$ cat src/rtl/pipe_stage_reg.sv
// Pipeline stage register with flush-to-handler, stall bubble/hold and RI exception substitution.
// Optional statistics counters are enabled by defining PIPE_STAGE_STAT_EN.
module pipe_stage_reg #(
  parameter int unsigned PAYLOAD_W     = 128,
  parameter bit          HOLD_ON_STALL = 1'b0,
  parameter logic [31:0] HANDLER_PC    = 32'h0000_4180,
  parameter logic [4:0]  RI_CODE       = 5'd10
) (
  input  logic                 clk,
  input  logic                 reset,
  input  logic                 req,
  input  logic                 stall,
  input  logic                 in_valid,
  input  logic [31:0]          in_pc,
  input  logic [31:0]          in_instr,
  input  logic [PAYLOAD_W-1:0] in_payload,
  input  logic [4:0]           in_exc,
  input  logic                 in_ri,
  input  logic                 in_bd,
  output logic                 out_valid,
  output logic [31:0]          out_pc,
  output logic [31:0]          out_instr,
  output logic [PAYLOAD_W-1:0] out_payload,
  output logic [4:0]           out_exc,
  output logic                 out_bd,
  output logic [31:0]          stat_bubble,
  output logic [31:0]          stat_flush
);

  logic                 valid_q, valid_d;
  logic [31:0]          pc_q, pc_d;
  logic [31:0]          instr_q, instr_d;
  logic [PAYLOAD_W-1:0] payload_q, payload_d;
  logic [4:0]           exc_q, exc_d;
  logic                 bd_q, bd_d;

  always_comb begin
    valid_d   = valid_q;
    pc_d      = pc_q;
    instr_d   = instr_q;
    payload_d = payload_q;
    exc_d     = exc_q;
    bd_d      = bd_q;
    if (req) begin
      valid_d   = 1'b0;
      pc_d      = HANDLER_PC;
      instr_d   = '0;
      payload_d = '0;
      exc_d     = '0;
      bd_d      = 1'b0;
    end else if (stall) begin
      if (!HOLD_ON_STALL) begin
        // Bubble keeps PC and BD so a later exception can still form EPC.
        valid_d   = 1'b0;
        pc_d      = in_pc;
        instr_d   = '0;
        payload_d = '0;
        exc_d     = '0;
        bd_d      = in_bd;
      end
    end else begin
      valid_d   = in_valid;
      pc_d      = in_pc;
      payload_d = in_payload;
      bd_d      = in_bd;
      instr_d   = '0;
      exc_d     = '0;
      // Earlier-stage exception outranks RI; any exception squashes the instruction.
      if (in_valid) begin
        if (in_exc != 5'd0) begin
          exc_d = in_exc;
        end else if (in_ri) begin
          exc_d = RI_CODE;
        end else begin
          instr_d = in_instr;
        end
      end
    end
  end

  always_ff @(posedge clk) begin
    if (reset) begin
      valid_q   <= 1'b0;
      pc_q      <= '0;
      instr_q   <= '0;
      payload_q <= '0;
      exc_q     <= '0;
      bd_q      <= 1'b0;
    end else begin
      valid_q   <= valid_d;
      pc_q      <= pc_d;
      instr_q   <= instr_d;
      payload_q <= payload_d;
      exc_q     <= exc_d;
      bd_q      <= bd_d;
    end
  end

  assign out_valid   = valid_q;
  assign out_pc      = pc_q;
  assign out_instr   = instr_q;
  assign out_payload = payload_q;
  assign out_exc     = exc_q;
  assign out_bd      = bd_q;

`ifdef PIPE_STAGE_STAT_EN
  logic        bubble_ev, flush_ev;
  logic [31:0] bubble_cnt_q, flush_cnt_q;

  assign flush_ev  = req;
  assign bubble_ev = !req && ((stall && !HOLD_ON_STALL) || (!stall && !in_valid));

  always_ff @(posedge clk) begin
    if (reset) begin
      bubble_cnt_q <= '0;
      flush_cnt_q  <= '0;
    end else begin
      if (bubble_ev) bubble_cnt_q <= bubble_cnt_q + 32'd1;
      if (flush_ev)  flush_cnt_q  <= flush_cnt_q + 32'd1;
    end
  end

  assign stat_bubble = bubble_cnt_q;
  assign stat_flush  = flush_cnt_q;
`else
  assign stat_bubble = '0;
  assign stat_flush  = '0;
`endif

endmodule

$ cat config.mk
export PLATFORM = asap7
export DESIGN_NAME = pipe_stage_reg
export DESIGN_NICKNAME = d
export VERILOG_FILES = /design/src/rtl/pipe_stage_reg.sv
export SDC_FILE = /design/constraint.sdc
export NUM_CORES = 1
export LEC_CHECK = 0
export BUFFER_PORTS_ARGS = -buffer_cell BUFx2_ASAP7_75t_R
export CORE_MARGIN = 2
export CORE_UTILIZATION = 44
export CORNER = TC
export DETAILED_ROUTE_END_ITERATION = 8
export PLACE_DENSITY = 0.81
export SYNTH_ARGS = -nofsm -noshare
export SYNTH_HDL_FRONTEND = slang
export SYNTH_SLANG_ARGS = --single-unit
$ cat constraint.sdc
# times in ps, capacitances in fF
create_clock -name clk -period 210 [get_ports clk]
set_clock_uncertainty 10 [all_clocks]
set_input_delay 21 -clock clk [delete_from_list [all_inputs] [get_ports clk]]
set_output_delay 21 -clock clk [all_outputs]
set_load 1 [all_outputs]
== Word level (Yosys, flattened, before mapping) ==
Index checks and enable logic that the tools add are counted.

* Mux-type cells: 3
* Bitwise gates (word level): 1
* Reductions and logical operators: 5

{| class="wikitable"
|+ Operators with widths
! kind !! number
|-
| 2-to-1 mux 15 bit || 1
|-
| OR reduction 6 bit || 1
|-
| 2-to-1 mux 5 bit || 1
|-
| nonzero test 5 bit || 1
|-
| 2-to-1 mux 4 bit || 1
|-
| OR reduction 4 bit || 1
|-
| OR reduction 3 bit || 1
|-
| OR reduction 2 bit || 1
|-
| NOT 1 bit || 1
|}

* Register bits: 199
* Input port bits: 204
* Output and inout port bits: 263
* Logic and storage cells: 16

== Longest topological paths before layout ==
Gate-level depths: netlist of the first run.

* Word-level depth: 2
* Gate-level depth with buffers: 4
* Mapped depth without buffers: 3

== Worst setup path after synthesis of the first run ==
No wires, ideal clock.

* Path kind: input to register
* Start: in in_exc[4]
* End: reg instr_q[10], in the netlist out_instr[10]
* Setup time: 20.2 ps
* Arrival: 158.8 ps
* Data required time: 179.8 ps
* Path slack: 21.1 ps
* Cell stages on the path: 4
* Path buffers: 1
* Cells stage by stage: OR5x1 -> NOR3x2 -> BUFx6f -> AND3x2

* Longest elaborated chain between the ends: 2

{| class="wikitable"
|+ RTL lines
! element !! RTL line !! RTL
|-
| start: declaration || 17 || <nowiki>input logic [4:0] in_exc,</nowiki>
|-
| nonzero test 5 bit || 70 || <nowiki>if (in_exc != 5'd0) begin</nowiki>
|-
| OR reduction 6 bit (no source line) || -- ||
|-
| end signal: assignment || 92 || <nowiki>instr_q <= instr_d;</nowiki>
|-
| end: declaration || 32 || <nowiki>logic [31:0] instr_q, instr_d;</nowiki>
|}

No other way between the ends.
A chain may end at the register's enable or synchronous reset.

== Worst setup path in the final report of the first run ==
* Start: reg payload_q[96], in the netlist out_payload[96]
* End: out out_payload[96]

{| class="wikitable"
|+ RTL lines
! element !! RTL line !! RTL
|-
| start: declaration || 33 || <nowiki>logic [PAYLOAD_W-1:0] payload_q, payload_d;</nowiki>
|-
| start signal: assignment || 93 || <nowiki>payload_q <= payload_d;</nowiki>
|-
| end: declaration || 23 || <nowiki>output logic [PAYLOAD_W-1:0] out_payload,</nowiki>
|}

No word-level cell between the ends.

==> results.cfg, run 1 <==
[detailed_routing]
m3_length_mm = 2.17
drtIter0Drc = 230
wl_mm = 4.41
vias_per_cell = 5.88
drc = 0
routedWlPerCell_um = 2.49
m2_length_mm = 1.18
ant_nets = 0
drt_pass1_iterations = 4
dr_wl_m4_um = 657
vias = 10400

[timing]
min_period_ps = 211
fin_crit_sh_pct = 101
relSlewSlack_pct = 55.9
slew_viol_final = 0
rsz0062_at_grt = true
fin_hold_ws_ps = -55.5
fin_ws_ps = -1.25
max_freq_mhz = 4730
setup_tns_ps = -1.25
worstMarginPinSlew_ps = 141
finalHoldViolations = 193
setup_violations = 1

[setup_path]
arrival_ps = 180
crit_required_ps = 179
crit_type = reg -> out
critPathBufInv = 2
critPathTopFamily = flip-flops
worst_setup_path_start_kind = flip-flop
critPathMaxStageDelay_ps = 54
crit_chain = INVx1 -> BUFx2
cp-end-kind = output port
path_max_fanout = 1
cp_slowest_cell = DFFHQNx1

[place]
place_inst = 1195
dpl.hpwl_mm = 2.44
port_buffers = 402
place_ws_ps = -1.85
gp_congestion = 0.588

[floorplanning]
rows = 53
io_pins = 467
initial_core_util_pct = 45.0
die_x_um = 18.5
dieArea_um2 = 344
core_area_um2 = 207
die_h_um = 18.5

[power_and_ir_drop]
power.static_leakage_nw = 167
powerDensity_nw_per_um2 = 14000
ir_worst_vdd_uv = 6730

[worst_hold_path]
min_to = out_pc[25]$_SDFF_PP0_
min_from = in_pc[25]
hold_path.class = in -> reg
hold-path-cell-count = 2

[yosys]
synthTopCellsByArea = DFFHQNx1 (62%), AND3x1 (12%), INVx1 (9.5%), BUFx2 (7.7%), AND3x2 (3.3%)
synthTopCellsByCount = INVx1 (203), DFFHQNx1 (199), AND3x1 (130)
synth_top_area_share_pct = 62.3
yosysSeqAreaShare_pct = 62.3
syn-cell-area_um2 = 93.1
yosysTopAreaCell = DFFHQNx1
ys_ff_latch = 199
syn_inst = 708
avgSynthCellArea_um2 = 0.132
post-synth-top-count-cell = INVx1
async_flop_share_pct = 0
synthFlopType = DFFHQNx1
yosys_warnings = 1
synth_cell_type_count = 13

[clock_tree]
cts.sinks = 199
numCtsBuffers = 17
htree_levels = 4
cts_tree = done
clk_pin_slew_ps = 20
cts_root_buf = BUFx4
clock_tree.buffer_depth = 2

[run_status]
status = complete, but fails checks
violations = negative hold slack, negative setup slack

[grt]
grt_pass1_wl_mm = 4.83
grt_max_degree = 86
grt_pass1_vias = 8278
grtUsageTotal_pct = 11.4
overflow = 0

[finish]
finalNonFillerCells = 1770
nNetsFinal = 1855
regArea_um2 = 58.0
diodes = 0
multi_input_area_um2 = 18.6
syn_to_final_growth_pct = 81.0
fill_cells = 625
drive_above_1_share_pct = 63.9

[job]
max_cap_viol_count = 0
## repair_timing
item / in CTS / in global routing
hold buffers: 246 / 297
resized for setup: 0 / 20
setup endpoints to repair: 0 / 20
setup buffers: 0 / 0
endpoints found under the hold margin: 199 / 199
## area by class of cell
class                      count  share of cell area [%]
timing repair buffer         962                    42.6
clock inverter                13                    1.08
multi-input combinational    204                    11.0
tie                           64                    1.66
tap                          106                    1.83
sequential                   199                    34.4
clock buffer                  19                    2.11
inverter                     203                    5.29
## logic make-up after synthesis
kind of cell / count (synthesis) / synth area share [%]
AOI/OAI and AO/OA: 5 / 0.548
buffers and inverters: 304 / 17.7
DFF: 199 / 62.3
other: 1 / 0.0470
and+or+nand+nor: 199 / 19.4
## worst max path at each step
stage               depth (start not counted)                        to                  startpoint
finish                                      2           out_payload[96]  out_payload[96]$_SDFF_PP0_
global route                                2           out_payload[96]  out_payload[96]$_SDFF_PP0_
global placement                            5  out_instr[24]$_SDFF_PP0_                   in_exc[2]
detailed placement                          5  out_instr[12]$_SDFF_PP0_                   in_exc[2]
CTS                                         2           out_payload[50]  out_payload[50]$_SDFF_PP0_
floorplan                                   4  out_instr[10]$_SDFF_PP0_                   in_exc[4]
## registers in the layout, indices dropped and copies added (netlist names)
name / cells
out_bd: 1
out_payload: 128
out_exc: 5
out_pc: 32
out_valid: 1
out_instr: 32
## metrics by stage
stage / utilization [%] / cell area, µm² / total power (W) / hold WS (ps)
2_1_floorplan: - / 95.9 / 0.00130 / 12.9
3_3_place_gp: 59.5 / 123 / 0.00139 / 29.8
3_5_place_dp: 59.5 / 123 / 0.00139 / 30.0
4_1_cts: 70.8 / 147 / 0.00225 / -61.4
5_1_grt: 81.4 / 169 / 0.00240 / -60.9
6_report: 81.4 / 169 / 0.00237 / -55.5
## where the power goes
part           internal (W)  leakage (nW)  total (W)  switching (W)
Clock              0.000387          6.99   0.000854       0.000468
Sequential          0.00115          44.1    0.00116      0.0000104
Combinational      0.000211           116   0.000353       0.000142
Total               0.00175           167    0.00237       0.000620
## placed cells by master, fill, tap and decap left out
master        count
BUFx2           926
INVx1           202
DFFHQNx1        199
AND3x1          130
TIELOx1          64
AND2x2           33
AND3x2           30
BUFx3            24
BUFx10           16
BUFx6f           12
INVx5             6
OA21x2            5
INVx3             4
NOR2x1            3
CKINVDCx6p67      2
INVx8             2
OR5x1             1
OR3x1             1
NOR3x2            1
BUFx4             1
BUFx4f            1
BUFx24            1
## metal layers
| metal | vias to the layer above | GRT usage [%] |
|---|---|---|
| M3 | 1108 | 22.3 |
| M6 | 0 | 0 |
| M1 | 3821 | - |
| M7 | - | 0 |
| M5 | 2 | 7.27 |
| M2 | 5144 | 18.8 |
| M4 | 335 | 8.16 |
Power figures use the tool's default switching activity.
==> run 2: changes to the inputs <==
==> constraint.sdc (replaced) <==
# times in ps, capacitances in fF
create_clock -name clk -period 207 [get_ports clk]
set_clock_uncertainty 10 [all_clocks]
set_input_delay 20.7 -clock clk [delete_from_list [all_inputs] [get_ports clk]]
set_output_delay 20.7 -clock clk [all_outputs]
set_load 1 [all_outputs]
==> results.cfg, run 2 (same netlist as run 1, synthesis figures left out) <==
[place]
port_buffers = 402
place_ws_ps = -4.63
dpl.hpwl_mm = 2.42
gp_congestion = 0.588

[floorplanning]
die_h_um = 18.5
rows = 53
dieArea_um2 = 344
core_area_um2 = 207
initial_core_util_pct = 45.0
die_x_um = 18.5
io_pins = 467

[clock_tree]
cts_tree = done
cts_root_buf = BUFx4
htree_levels = 4
clock_tree.buffer_depth = 2
clk_pin_slew_ps = 21
cts.sinks = 199
numCtsBuffers = 17

[grt]
grtUsageTotal_pct = 11.5
m4_usage_pct = 8.22
grt_pass1_wl_mm = 4.83
grt_max_degree = 86
grt.busiest_layer = M3
overflow = 0
m3_usage_pct = 23.0
grt_use_m2_pct = 18.6
grt_pass1_vias = 8384

[timing]
fin_hold_ws_ps = -53.4
finalHoldViolations = 185
fin_ws_ps = -2.44
max_freq_mhz = 4770
setup_violations = 9
worstMarginPinSlew_ps = 112
slew_viol_final = 0
fin_crit_sh_pct = 101
rsz0062_at_grt = true
setup_tns_ps = -13.8
relSlewSlack_pct = 64.9
min_period_ps = 209

[power_and_ir_drop]
pwr-share-clk_pct = 38.5
p_sw_w = 0.000628
power_w = 0.00250
combPwrFrac_pct = 14.5
powerDensity_nw_per_um2 = 14700
p_sw_share_pct = 25.1
intPower_w = 0.00187
seqPwrFrac_pct = 47.0
ir_worst_vdd_uv = 8990
power.static_leakage_nw = 171

[setup_path]
cp-end-kind = output port
arrival_ps = 179
worst_setup_path_start_kind = flip-flop
crit_type = reg -> out
path_max_fanout = 1
cp-startpoint = out_payload[93]$_SDFF_PP0_
crit_required_ps = 176

[run_status]
status = complete, but fails checks
violations = negative hold slack, negative setup slack

[detailed_routing]
vias = 10500
drtIter0Drc = 183
drt_pass1_iterations = 5
ant_nets = 0
routedWlPerCell_um = 2.53
drc = 0
wl_mm = 4.48
vias_per_cell = 5.92

[finish]
drive_above_1_share_pct = 63.9
nNetsFinal = 1856
layout_commonest_cell = BUFx2
diodes = 0
syn_to_final_growth_pct = 82.5
final_util_pct = 82.1
largest_reg_flops = 128
final_cell_mix = BUFx2 (881), INVx1 (202), DFFHQNx1 (199), AND3x1 (130), BUFx3 (69)

[worst_hold_path]
min_from = in_pc[29]
hold_path.class = in -> reg
hold-path-cell-count = 2

[job]
max_cap_viol_count = 0
==> run 2: final cells by class <==
| type | instances | area (µm²) |
|---|---|---|
| Fill cell | 597 | 37.1 |
| Clock inverter | 10 | 1.63 |
| Multi-Input combinational cell | 204 | 18.6 |
| Timing Repair Buffer | 963 | 72.4 |
| Inverter | 203 | 8.91 |
| Clock buffer | 20 | 4.45 |
| Tap cell | 106 | 3.09 |
| Sequential cell | 199 | 58.0 |
| Tie cell | 64 | 2.80 |
==> run 2: final timing paths <==
| kind | end |
|---|---|
| max | out_payload[93] |
| min | out_pc[29]$_SDFF_PP0_ |
==> run 2: worst max-delay path: stages (launching register included) <==
cell and delay [ps]:
DFFHQNx1 55, INVx1 16, BUFx3 20
==> run 2: metrics by stage <==
step | std cells | cell area (µm²)
floorplan | 771 | 95.9
global placement | 1196 | 123
detailed placement | 1196 | 123
CTS | 1472 | 147
global route | 1769 | 170
finish | 1769 | 170
==> run 2: what timing repair did <==
action | CTS | global route
setup buffers | 0 | 0
hold buffers | 246 | 297
resized for setup | 0 | 64
endpoints found under the setup margin | 0 | 64
hold endpoints to repair | 199 | 199
==> run 2: metal layers <==
metal,up-vias,wire (µm)
M4,353,673
M7,-,5
M5,4,445
M2,5153,1180
M1,3821,-
M6,2,1
M3,1141,2170
==> run 2: power by group through the flow <==
| stage | Sequential, W | Clock (W) | Combinational (W) |
|---|---|---|---|
| 2_1_floorplan | 0.00121 | 0 | 0.000102 |
| 3_3_place_gp | 0.00122 | 0 | 0.000194 |
| 3_5_place_dp | 0.00122 | 0 | 0.000195 |
| 5_1_grt | 0.00118 | 0.000988 | 0.000373 |
| 6_report | 0.00118 | 0.000962 | 0.000362 |
| 4_1_cts | 0.00117 | 0.000945 | 0.000260 |
==> run 3: changes to the inputs <==
--- a/config.mk
+++ b/config.mk
@@ -6,11 +6,12 @@
 export NUM_CORES = 1
 export LEC_CHECK = 0
 export BUFFER_PORTS_ARGS = -buffer_cell BUFx2_ASAP7_75t_R
-export CORE_MARGIN = 2
+export CORE_MARGIN = 1
 export CORE_UTILIZATION = 44
 export CORNER = TC
 export DETAILED_ROUTE_END_ITERATION = 8
-export PLACE_DENSITY = 0.81
+export PLACE_DENSITY = 0.84
+export SKIP_LAST_GASP = 1
 export SYNTH_ARGS = -nofsm -noshare
 export SYNTH_HDL_FRONTEND = slang
 export SYNTH_SLANG_ARGS = --single-unit
==> results.cfg, run 3 (same netlist as run 1, synthesis figures left out) <==
[grt]
overflow = 0
grt_max_degree = 71
grtUsageTotal_pct = 12.2
grt_pass1_vias = 8168
grt_pass1_wl_mm = 4.24

[floorplanning]
rows = 53
dieArea_um2 = 274
core_area_um2 = 207
initial_core_util_pct = 45.0
die_x_um = 16.5
io_pins = 467
die_h_um = 16.5

[timing]
fin_crit_sh_pct = 101
finalHoldViolations = 195
min_period_ps = 209
relSlewSlack_pct = 66.1
fin_hold_ws_ps = -54.9
worstMarginPinSlew_ps = 109
slew_viol_final = 0
setup_tns_ps = -3.05
fin_ws_ps = -1.61
rsz0062_at_grt = true
max_freq_mhz = 4790
setup_violations = 3

[clock_tree]
cts.sinks = 199
clk_pin_slew_ps = 21
numCtsBuffers = 17
cts_tree = done
htree_levels = 4
cts_setup_buffers = 0
cts_root_buf = BUFx4
clock_tree.buffer_depth = 2

[finish]
syn_to_final_growth_pct = 80.3
layout_commonest_cell = BUFx2
diodes = 0
drive_above_1_share_pct = 63.7
nNetsFinal = 1844
largest_reg_flops = 128
stdcell_area_um2 = 168
final_cell_mix = BUFx2 (900), INVx1 (202), DFFHQNx1 (199), AND3x1 (130), TIELOx1 (64)

[detailed_routing]
vias = 10100
drtIter0Drc = 235
vias_per_cell = 5.75
ant_nets = 0
drt_pass1_iterations = 4
drc = 0
routedWlPerCell_um = 2.15
wl_mm = 3.78

[place]
port_buffers = 402
gp_congestion = 0.590
dpl.hpwl_mm = 1.90
dpl_cell_area_um2 = 122
place_ws_ps = -1.01

[power_and_ir_drop]
power.static_leakage_nw = 167
powerDensity_nw_per_um2 = 14300
ir_worst_vdd_uv = 7070

[worst_hold_path]
hold_path.class = in -> reg

[job]
max_cap_viol_count = 0

[setup_path]
cp-end-kind = output port
arrival_ps = 178
path_max_fanout = 1
crit_required_ps = 176
worst_setup_path_start_kind = flip-flop
crit_type = reg -> out

[run_status]
status = complete, but fails checks
violations = negative hold slack, negative setup slack
## run 3: worst max-delay path: stages (launching register included)
cell,delay [ps]
DFFHQNx1,56
INVx1,16
BUFx3,21
## run 3: metrics by stage
stage | power, W | util [%] | std cells | hold WS, ps
floorplan | 0.00132 | - | 771 | 12.6
global placement | 0.00140 | 58.9 | 1187 | 29.4
detailed placement | 0.00140 | 58.9 | 1187 | 29.7
CTS | 0.00230 | 70.4 | 1465 | -61.4
global route | 0.00244 | 81.1 | 1759 | -60.5
finish | 0.00241 | 81.1 | 1759 | -54.9
## run 3: layer usage
metal	global-route usage (%)	wire (µm)	vias up
M5	7.01	287	0
M4	8.55	591	296
M2	20.9	1010	4943
M7	0	0	-
M3	24.1	1890	1078
M1	-	-	3799
M6	0	0	0
## run 3: final timing paths
path                                  startpoint               endpoint  slack [ps]  depth (start not counted)
worst min-delay path                   in_pc[15]  out_pc[15]$_SDFF_PP0_         -55                          2
worst max-delay path  out_payload[16]$_SDFF_PP0_        out_payload[16]          -2                          2
## run 3: timing repair
action,CTS,global route
hold buffers,246,294
setup endpoints to repair,0,43
gates resized for setup,0,43
endpoints found under the hold margin,199,199
## run 3: power by group
group	internal (W)	leakage, nW	switching (W)
combinational	0.000209	115	0.000138
clock	0.000399	7.30	0.000486
sequential	0.00116	44.1	0.0000100
## run 3: area by class of cell
cell class                      count  area (µm²)
Tie cell                           64        2.80
Tap cell                          106        3.09
Clock inverter                     13        2.33
Multi-Input combinational cell    204        18.6
Inverter                          203        8.91
Sequential cell                   199        58.0
Clock buffer                       19        3.56
Fill cell                         628        39.2
Timing Repair Buffer              951        70.6
